[src/rtl/controle_temporizador_5bits.sv]
// controle_temporizador_5bits
// Programmable timer controller that sequences a WIDTH-bit counter.
// The host writes limit, direction and periodic mode through a valid/ready
// handshake. It then starts, pauses, resumes or stops the count.
// Ports:
//   clk           rising-edge clock
//   clear         asynchronous active-high reset
//   cfg_valid     host offers a configuration
//   cfg_ready     controller accepts a configuration (IDLE or DONE only)
//   cfg_limit     terminal value
//   cfg_down      1 = count limit..0, 0 = count 0..limit
//   cfg_periodic  1 = reload at terminal and keep running, 0 = stop at terminal
//   start         begin (IDLE/DONE) or resume (PAUSED)
//   pause         freeze the count while running
//   stop          abort to IDLE
//   count         registered counter value
//   state         IDLE=00, RUN=01, PAUSED=10, DONE=11
//   running       high while in RUN
//   done          registered one-cycle pulse on terminal count
module controle_temporizador_5bits #(
  parameter int WIDTH         = 5,
  parameter int DEFAULT_LIMIT = 31
) (
  input  logic             clk,
  input  logic             clear,
  input  logic             cfg_valid,
  output logic             cfg_ready,
  input  logic [WIDTH-1:0] cfg_limit,
  input  logic             cfg_down,
  input  logic             cfg_periodic,
  input  logic             start,
  input  logic             pause,
  input  logic             stop,
  output logic [WIDTH-1:0] count,
  output logic [1:0]       state,
  output logic             running,
  output logic             done
);

  typedef enum logic [1:0] {
    IDLE   = 2'b00,
    RUN    = 2'b01,
    PAUSED = 2'b10,
    DONE   = 2'b11
  } state_t;

  localparam logic [WIDTH-1:0] LIMIT_RST = WIDTH'(DEFAULT_LIMIT);

  state_t           state_q, state_d;
  logic [WIDTH-1:0] count_q, count_d;
  logic [WIDTH-1:0] limit_q, limit_d;
  logic             down_q, down_d;
  logic             periodic_q, periodic_d;
  logic             done_q, done_d;

  logic [WIDTH-1:0] init_val;
  logic [WIDTH-1:0] term_val;
  logic [WIDTH-1:0] new_init;
  logic             cfg_xfer;

  // The start and terminal values both depend on the latched direction.
  // new_init is the start value that a configuration accepted this cycle
  // would produce.
  assign init_val = down_q ? limit_q : '0;
  assign term_val = down_q ? '0 : limit_q;
  assign new_init = cfg_down ? cfg_limit : '0;

  assign cfg_ready = (state_q == IDLE) || (state_q == DONE);
  assign cfg_xfer  = cfg_valid && cfg_ready;

  assign count   = count_q;
  assign state   = state_q;
  assign running = (state_q == RUN);
  assign done    = done_q;

  // Next-state logic. A configuration transfer has priority over every
  // command in IDLE/DONE, so a start in the same cycle is dropped. In RUN
  // the terminal check comes before the step, so the counter never wraps.
  always_comb begin
    state_d    = state_q;
    count_d    = count_q;
    limit_d    = limit_q;
    down_d     = down_q;
    periodic_d = periodic_q;
    done_d     = 1'b0;

    if (cfg_xfer) begin
      limit_d    = cfg_limit;
      down_d     = cfg_down;
      periodic_d = cfg_periodic;
      count_d    = new_init;
      state_d    = IDLE;
    end else begin
      unique case (state_q)
        IDLE: begin
          if (start) begin
            count_d = init_val;
            state_d = RUN;
          end
        end
        RUN: begin
          if (stop) begin
            state_d = IDLE;
            count_d = init_val;
          end else if (pause) begin
            state_d = PAUSED;
          end else if (count_q == term_val) begin
            done_d = 1'b1;
            if (periodic_q) begin
              count_d = init_val;
            end else begin
              state_d = DONE;
            end
          end else if (down_q) begin
            count_d = count_q - 1'b1;
          end else begin
            count_d = count_q + 1'b1;
          end
        end
        PAUSED: begin
          if (stop) begin
            state_d = IDLE;
            count_d = init_val;
          end else if (start) begin
            state_d = RUN;
          end
        end
        DONE: begin
          if (stop) begin
            state_d = IDLE;
            count_d = init_val;
          end else if (start) begin
            state_d = RUN;
            count_d = init_val;
          end
        end
        default: begin
          state_d = IDLE;
          count_d = '0;
        end
      endcase
    end
  end

  // State registers. clear acts immediately, even in the middle of a count.
  always_ff @(posedge clk or posedge clear) begin
    if (clear) begin
      state_q    <= IDLE;
      count_q    <= '0;
      limit_q    <= LIMIT_RST;
      down_q     <= 1'b0;
      periodic_q <= 1'b0;
      done_q     <= 1'b0;
    end else begin
      state_q    <= state_d;
      count_q    <= count_d;
      limit_q    <= limit_d;
      down_q     <= down_d;
      periodic_q <= periodic_d;
      done_q     <= done_d;
    end
  end

endmodule
[config.mk]
export PLATFORM = asap7
export DESIGN_NAME = controle_temporizador_5bits
export DESIGN_NICKNAME = d
export VERILOG_FILES = /design/src/rtl/controle_temporizador_5bits.sv
export SDC_FILE = /design/constraint.sdc
export NUM_CORES = 1
export LEC_CHECK = 0
export ABC_AREA = 1
export BUFFER_PORTS_ARGS = -buffer_cell BUFx3_ASAP7_75t_R
export CAP_MARGIN = 20
export CORE_MARGIN = 3
export CORE_UTILIZATION = 50
export CORNER = WC
export DETAILED_ROUTE_END_ITERATION = 8
export PLACE_DENSITY = 0.8
export SLEW_MARGIN = 20
export SYNTH_ARGS = -nofsm -noshare
export SYNTH_HDL_FRONTEND = slang
export SYNTH_SLANG_ARGS = --single-unit
export TNS_END_PERCENT = 10
[constraint.sdc]
# times in ps, capacitances in fF
create_clock -name clk -period 600 [get_ports clk]
set_input_delay 30 -clock clk [delete_from_list [all_inputs] [get_ports clk]]
set_output_delay 30 -clock clk [all_outputs]
set_load 5 [all_outputs]
==> metrics.md, run 1 <==
| Metric | Value |
|---|---|
| Outcome | completed |
| # IOs | 23 |
| H-tree depth | 1 |
| Register area share after synthesis | 26.0% |
| Sequential cell area | 5.69 µm² |
| Count leader, synth | INVx1 |
| Max FO, Critical Path | 14 |
| Post-DP HPWL | 356 µm |
| First-pass GRT wire length | 681 µm |
| WL/cell | 1.60 µm |
| Post-Syn Area | 21.8 µm² |
| Fin cells | 258 |
| Nets | 228 |
| Pin count of the biggest net entering global routing | 16 |
| Dominant cell type by area after synthesis | DFFASRHQNx1 |
| Worst EP required | 638 ps |
| Starting Density | 53.8% |
| Layout cell share with drive strength beyond 1 | 31.6% |
| DP Area | 24.7 µm² |
| Yosys cell types | 31 |
| Antenna diodes | 0 |
| Vias per cell | 5.98 |
| Dominant synthesized flop cell | DFFASRHQNx1 |
| Slew margin rel. | 29.7% |
| Avg Cell Area, Syn | 0.128 µm² |
| Max-slew violations | 0 |
| GP Congestion | 0.496 |
| Die Y | 12.6 µm |
| Design Area, Final | 25.6 µm² |
| Area grow syn2layout | 17.4% |
| PostCTS Resize Cnt | 0 |
| TNS Setup | 0 ps |
| Die extent in x | 12.6 µm |
| # Max-Cap Violations | 0 |
| Via count of the first global-routing pass | 1440 |
| Cell Rows | 23 |
| DR iter-0 viols | 71 |
| TritonCTS Buffers | 3 |
| Worst setup SP type | flip-flop |
| Max clock buf depth | 2 |
| Final Hold Vio Count | 0 |
| Crit. End Element | flip-flop |
| RSZ-0062 raised after global routing | false |
| Area share of the largest cell type after synthesis | 26.0% |
| GR Overflow Total | 0 |
| Fillers | 241 |
| Commonest cells in the netlist | INVx1 (18), NOR2x1 (17), AOI21x1 (16), NAND2x1 (16), DFFASRHQNx1 (15) |
| Setup Viol. Count Final | 0 |
| Full die area | 159 µm² |
| Root Buffer | BUFx2 |
| Crit share post-route | 85.4% |
| Min Hold Slack | 5.66 ps |
| Gate Count Post-Synth | 171 |
| VDD IR max | 3100 µV |
| Synth Warn # | 1 |
| Worst EP arrival | 550 ps |
| Number of routed nets with antenna violations | 0 |
| Max Fclk | 1.95 GHz |
| Final Critical Period | 512 ps |
| Static Leak | 249 nW |
| Total Wirelength | 414 µm |
| Slew @ Worst Pin | 225 ps |
| Port Buffer Count | 22 |
| # DRC | 0 |
| PwrDens | 9470 mW/mm² |
| Clk sink count | 15 |
| Synthesized flop and latch total | 15 |
| Multi-input logic area | 13.5 µm² |
| Area contributors post-synth | DFFASRHQNx1 (26%), AOI21x1 (8.5%), NOR2x1 (6.8%), NAND2x1 (6.4%), OAI21x1 (6.4%) |
| Hold Crit Class | primary input to flip-flop |
| Clk slew on worst S/H paths | 40 ps |
| CTS tree | done |
| Skew final | 6.68 ps |
| Inst Count DP | 247 |
| Post-synthesis async set-or-reset flop share | 100% |
| GRT Total Usage | 3.22% |
| Skew-Pair Late Insertion Delay | 65 ps |
| Number of iterations in the first detailed-routing pass | 4 |
| Setup CP Type | flip-flop to flip-flop |
| DR vias | 1543 |
| Core area | 40.6 µm² |
==> power breakdown <==
group / internal (mW) / switching, mW
logic: 0.0734 / 0.101
clock network: 0.00945 / 0.00753
registers: 0.0368 / 0.0143
total: 0.120 / 0.123
==> layout by cell type (no fill, tap or decap), drive strengths merged, types with 10 or more instances in the layout <==
cell type,count
AND2,11
AO21,10
AOI21,16
BUF,34
DFFASRHQN,15
INV,27
NAND2,17
NOR2,18
OAI21,12
TIEHI,15
==> flip-flops by register name, summed over array words and instances (netlist names) <==
signal / count
count: 5
periodic_q: 1
done: 1
limit_q: 5
down_q: 1
state: 2
==> cell families (layout without fill, tap and decap cells) <==
| logic type | count (synthesis) | after routing | share of synthesized area [%] |
|---|---|---|---|
| AOI/OAI and AO/OA | 48 | 48 | 25.0 |
| adders and majority gates | 2 | 2 | 1.87 |
| DFF | 15 | 15 | 26.0 |
| other | 1 | 15 | 0.200 |
| and+or+nand+nor | 65 | 65 | 30.8 |
| buffers and inverters | 34 | 61 | 11.7 |
| xor gates and xnor gates | 6 | 6 | 4.41 |
==> through the flow <==
| stage | utilization [%] | power, mW | worst slack, ps |
|---|---|---|---|
| 2_1_floorplan | - | 0.214 | 135 |
| 3_3_place_gp | 60.9 | 0.227 | 97.0 |
| 3_5_place_dp | 60.9 | 0.228 | 92.1 |
| 4_1_cts | 63.2 | 0.245 | 88.8 |
| 5_1_grt | 63.2 | 0.255 | 74.5 |
| 6_report | 63.2 | 0.243 | 87.7 |
==> per-layer routing <==
metal,track usage [%],up-vias,wire length (µm)
M3,5.91,75,186
M7,0,-,0
M2,7.11,834,165
M4,1.47,19,42
M1,-,615,-
M5,1.22,0,19
M6,0,0,0
==> area by class of cell <==
cell class,count,area share [%]
Inverter,27,5.75
Tap cell,46,5.23
Clock buffer,4,1.65
Timing Repair Buffer,30,9.78
Sequential cell,15,22.2
Tie cell,15,2.56
Multi-Input combinational cell,121,52.8
==> worst paths after layout <==
path / start / end / slack [ps] / depth (start not counted)
max: state[0]$_DFFE_PP0P_ / count[2]$_DFFE_PP0P_ / 88 / 7
min: pause / done$_DFF_PP0_ / 6 / 3
max reg2reg: state[0]$_DFFE_PP0P_ / count[2]$_DFFE_PP0P_ / 88 / 7
min reg2reg: periodic_q$_DFFE_PP0P_ / periodic_q$_DFFE_PP0P_ / 109 / 2
max in group asynchronous: clear / limit_q[4]$_DFFE_PP1P_ / 486 / 2
min in group asynchronous: clear / down_q$_DFFE_PP0P_ / 10 / 2
==> critical path, cell delays in order, from the launching register on <==
cell and delay, ps:
DFFASRHQNx1 154, NAND2x1 49, AO21x2 76, AND2x4 47, NAND3x1 18, AOI21x1 72, NOR3x1 47, AOI21x1 22
==> repair_timing <==
| action | in CTS | in global routing |
|---|---|---|
| setup endpoints to repair | 0 | 0 |
| endpoints found under the hold margin | 7 | 0 |
| hold buffers | 7 | 0 |
| setup buffers | 0 | 0 |
No activity file was read; power rests on OpenSTA's default activity.
==> inputs of run 2 (changes only) <==
--- a/config.mk
+++ b/config.mk
@@ -12,7 +12,7 @@
 export CORE_UTILIZATION = 50
 export CORNER = WC
 export DETAILED_ROUTE_END_ITERATION = 8
-export PLACE_DENSITY = 0.8
+export PLACE_DENSITY = 0.83
 export SLEW_MARGIN = 20
 export SYNTH_ARGS = -nofsm -noshare
 export SYNTH_HDL_FRONTEND = slang
==> metrics.md, run 2 (same netlist as run 1, synthesis figures left out) <==
| Metric | Value |
|---|---|
| First-pass GRT wire length | 681 µm |
| Skew final | 5.42 ps |
| Max-slew violations | 0 |
| Final Hold Vio Count | 0 |
| M3 WL | 188 µm |
| # DRC | 0 |
| Post-DP HPWL | 356 µm |
| Static Leak | 246 nW |
| Pint | 116 µW |
| Crit-path max cell delay | 155 ps |
| TNS Setup | 0 ps |
| Final Critical Period | 516 ps |
| Vias per cell | 6.04 |
| DR iter-0 viols | 31 |
| Clk sink count | 15 |
| DP Area | 24.7 µm² |
| Sw frac | 51.6% |
| Starting Density | 53.8% |
| Crit share post-route | 86.0% |
| Die extent in x | 12.6 µm |
| Total Wirelength | 419 µm |
| Full die area | 159 µm² |
| Cell mode on critical path | AOI21x1 |
| Clock power share | 5.2% |
| Area grow syn2layout | 16.8% |
| Number of routed nets with antenna violations | 0 |
| # IOs | 23 |
| Max Fclk | 1.94 GHz |
| Core Util, Final | 62.8% |
| VDD IR max | 3230 µV |
| Crit path max-delay cell type | DFFASRHQNx1 |
| Top layer in use | M5 |
| Max FO, Critical Path | 14 |
| CTS tree | done |
| Outcome | completed |
| RSZ-0062 raised after global routing | false |
| Flop pwr share | 21.5% |
| M2 wire length | 161 µm |
| Port Buffer Count | 22 |
| Worst EP required | 634 ps |
| GRT Total Usage | 3.25% |
| Root Buffer | BUFx2 |
| Crit. End Element | flip-flop |
| Setup CP Type | flip-flop to flip-flop |
| Design Area, Final | 25.5 µm² |
| Total Power | 239 µW |
| TritonCTS Buffers | 3 |
| PwrDens | 9390 mW/mm² |
| WL/cell | 1.62 µm |
| Commonest non-fill, non-tap cells in the layout | BUFx3 (22), INVx1 (18), NOR2x1 (17) |
| Commonest non-fill, non-tap cell in the layout | BUFx3 |
| # Max-Cap Violations | 0 |
| Number of iterations in the first detailed-routing pass | 2 |
| Fillers | 222 |
| Min Hold Slack | 7.07 ps |
| Worst EP arrival | 550 ps |
| Slew margin rel. | 31.0% |
| Layout cell share with drive strength beyond 1 | 31.6% |
| Core area | 40.6 µm² |
| Worst setup SP type | flip-flop |
| DR vias | 1559 |
| Psw | 124 µW |
| GP Congestion | 0.504 |
| GR Overflow Total | 0 |
| H-tree depth | 1 |
| Antenna diodes | 0 |
| Pin count of the biggest net entering global routing | 16 |
| Clk slew on worst S/H paths | 41 ps |
| Crit path cell chain | NAND2x1 > AO21x2 > AND2x4 > NAND3x1 > AOI21x1 > NOR3x1 > AOI21x1 |
| Cell Rows | 23 |
| Setup Viol. Count Final | 0 |
| Die Y | 12.6 µm |
| Skew-Pair Late Insertion Delay | 64 ps |
| Hold Crit Class | primary input to flip-flop |
| Logic pwr share | 73.3% |
| Routed wl M4 | 45 µm |
| Max clock buf depth | 2 |
| Via count of the first global-routing pass | 1401 |
| Slew @ Worst Pin | 221 ps |
| Nets | 228 |
[run 2: path summary, 6_finish.rpt]
check                           slack [ps]                      to                    from  depth (start not counted)
min in group asynchronous                9          done$_DFF_PP0_                   clear                          2
worst min-delay path                     7          done$_DFF_PP0_                   pause                          3
worst max-delay path                    84    count[3]$_DFFE_PP0P_    state[0]$_DFFE_PP0P_                          7
worst max register to register          84    count[3]$_DFFE_PP0P_    state[0]$_DFFE_PP0P_                          7
max in group asynchronous              487  limit_q[2]$_DFFE_PP1P_                   clear                          2
worst min register to register         110  periodic_q$_DFFE_PP0P_  periodic_q$_DFFE_PP0P_                          2
[run 2: final cells by class]
class                   count  area, µm²  share of cell area [%]
well taps                  46       1.34                    5.26
multi-input cells         121       13.5                    53.1
flip-flops and latches     15       5.69                    22.3
inverters                  27       1.47                    5.77
repair buffers             30       2.51                    9.83
tie cells                  15      0.656                    2.57
clock buffers               4      0.292                    1.14
[run 2: per-layer routing]
layer / track usage, % / vias to the layer above
M1: - / 615
M2: 7.05 / 841
M3: 5.98 / 86
M4: 1.45 / 17
M5: 1.37 / 0
M6: 0 / 0
M7: 0 / -
[run 2: through the flow]
step	setup slack [ps]	cells
after detailed placement	92.5	247
after CTS	86.0	258
after global placement	101	247
after floorplan	135	185
final	84.1	258
after global routing	66.4	258
[run 2: what timing repair did]
item                                   4_1_cts  5_1_grt
gates resized for setup                      0        0
endpoints found under the hold margin        7        0
setup buffers                                0        0
hold buffers                                 7        0
[run 2: worst max-delay path: cells and delay by family (launching register included)]
kind             cells  cell delay, ps
AND/OR/NAND/NOR      4             158
AO/OA/AOI/OAI        3             169
flip-flops           1             155
[run 2: power groups by stage]
stage	Combinational, mW	Clock, mW	Sequential [mW]
3_5_place_dp	0.176	0	0.0521
2_1_floorplan	0.167	0	0.0476
5_1_grt	0.185	0.0135	0.0523
3_3_place_gp	0.175	0	0.0518
6_report	0.176	0.0124	0.0515
4_1_cts	0.177	0.0125	0.0514
==> inputs of run 3 (changes only) <==
--- a/config.mk
+++ b/config.mk
@@ -8,11 +8,14 @@
 export ABC_AREA = 1
 export BUFFER_PORTS_ARGS = -buffer_cell BUFx3_ASAP7_75t_R
 export CAP_MARGIN = 20
+export CELL_PAD_IN_SITES_DETAIL_PLACEMENT = 0
+export CELL_PAD_IN_SITES_GLOBAL_PLACEMENT = 1
 export CORE_MARGIN = 3
-export CORE_UTILIZATION = 50
+export CORE_UTILIZATION = 46
 export CORNER = WC
 export DETAILED_ROUTE_END_ITERATION = 8
-export PLACE_DENSITY = 0.83
+export PLACE_DENSITY = 0.93
+export REMOVE_ABC_BUFFERS = 1
 export SLEW_MARGIN = 20
 export SYNTH_ARGS = -nofsm -noshare
 export SYNTH_HDL_FRONTEND = slang
==> metrics.md, run 3 (same netlist as run 1, synthesis figures left out) <==
| Metric | Value |
|---|---|
| WL/cell | 1.65 µm |
| Routed wl M4 | 43 µm |
| Number of routed nets with antenna violations | 0 |
| Crit share post-route | 86.3% |
| Commonest non-fill, non-tap cells in the layout | BUFx3 (22), INVx1 (18), NOR2x1 (17) |
| M3 WL | 201 µm |
| Clk sink count | 15 |
| Commonest non-fill, non-tap cell in the layout | BUFx3 |
| GRT Total Usage | 3.25% |
| GR Overflow Total | 0 |
| Pin count of the biggest net entering global routing | 16 |
| Hold Crit Class | primary input to flip-flop |
| PwrDens | 9370 mW/mm² |
| Worst setup SP type | flip-flop |
| Max clock buf depth | 2 |
| Core Util, Final | 57.5% |
| RSZ-0062 raised after global routing | false |
| H-tree depth | 1 |
| Static Leak | 246 nW |
| TNS Setup | 0 ps |
| VDD IR max | 1640 µV |
| Setup Viol. Count Final | 0 |
| Full die area | 166 µm² |
| Max-slew violations | 0 |
| Worst EP arrival | 552 ps |
| Fin worst setup slack | 82.3 ps |
| DR vias | 1535 |
| First-pass GRT wire length | 706 µm |
| Final Hold Vio Count | 0 |
| # DRC | 0 |
| Vias per cell | 5.90 |
| Skew final | 4.68 ps |
| Root Buffer | BUFx2 |
| Slew @ Worst Pin | 220 ps |
| TritonCTS Buffers | 3 |
| Nets | 228 |
| Die Y | 12.9 µm |
| Setup CP Type | flip-flop to flip-flop |
| CTS tree | done |
| GP Congestion | 0.479 |
| Skew-Pair Late Insertion Delay | 63 ps |
| Antenna diodes | 0 |
| Total Power | 240 µW |
| PostCTS Resize Cnt | 0 |
| Slew margin rel. | 31.2% |
| Outcome | completed |
| Min Hold Slack | 6.16 ps |
| Via count of the first global-routing pass | 1409 |
| Post-DP HPWL | 362 µm |
| Crit. End Element | flip-flop |
| Starting Density | 49.1% |
| Max Fclk | 1.93 GHz |
| M2 wire length | 160 µm |
| Area grow syn2layout | 17.0% |
| Port Buffer Count | 22 |
| Worst EP required | 634 ps |
| Number of iterations in the first detailed-routing pass | 2 |
| Layout cell share with drive strength beyond 1 | 31.6% |
| DR iter-0 viols | 28 |
| Post-place setup slack | 86.3 ps |
| # Max-Cap Violations | 0 |
| Cell Rows | 24 |
| Max FO, Critical Path | 14 |
| # IOs | 23 |
| Clk slew on worst S/H paths | 40 ps |
| Total Wirelength | 428 µm |
| Core area | 44.4 µm² |
| Die extent in x | 12.9 µm |
| Final Critical Period | 518 ps |
-- run 3: metal layers --
metal,part of all wire [%],GRT usage [%],up-vias
M1,-,-,615
M2,37,6.99,829
M3,47,6.20,72
M4,10,1.34,19
M5,5.4,1.26,0
M6,0,0,0
M7,0,0,-
-- run 3: cell type report --
class	count	area, µm²
fill	261	18.9
multi-input combinational	121	13.5
sequential	15	5.69
timing repair buffer	30	2.51
inverter	27	1.47
tap	48	1.40
tie	15	0.656
clock buffer	4	0.292
-- run 3: final timing paths --
path / start / to / slack, ps / cells past startpoint
worst min register to register: periodic_q$_DFFE_PP0P_ / periodic_q$_DFFE_PP0P_ / 109 / 2
max in group asynchronous: clear / limit_q[4]$_DFFE_PP1P_ / 487 / 2
worst min-delay path: pause / done$_DFF_PP0_ / 6 / 3
worst max-delay path: state[0]$_DFFE_PP0P_ / count[3]$_DFFE_PP0P_ / 82 / 7
min in group asynchronous: clear / state[1]$_DFFE_PP0P_ / 9 / 2
worst max register to register: state[0]$_DFFE_PP0P_ / count[3]$_DFFE_PP0P_ / 82 / 7
-- run 3: power breakdown --
group	switching (mW)	total, mW	internal, mW
registers	0.0151	0.0519	0.0368
logic	0.102	0.175	0.0735
clock network	0.00700	0.0123	0.00526
-- run 3: stage by stage --
stage / area [µm²] / instances
final: 25.6 / 260
after global routing: 25.6 / 260
after global placement: 24.8 / 249
after CTS: 25.6 / 260
after detailed placement: 24.8 / 249
after floorplan: 21.4 / 178
-- run 3: repair_timing --
item	4_1_cts	5_1_grt
endpoints found under the hold margin	7	0
hold buffers	7	0
setup buffers	0	0
-- run 3: worst max-delay path: stages (launching register included) --
cell,delay [ps]
DFFASRHQNx1,153
NAND2x1,48
AO21x2,78
AND2x4,48
NAND3x1,17
AOI21x1,72
NOR3x1,47
AOI21x1,21
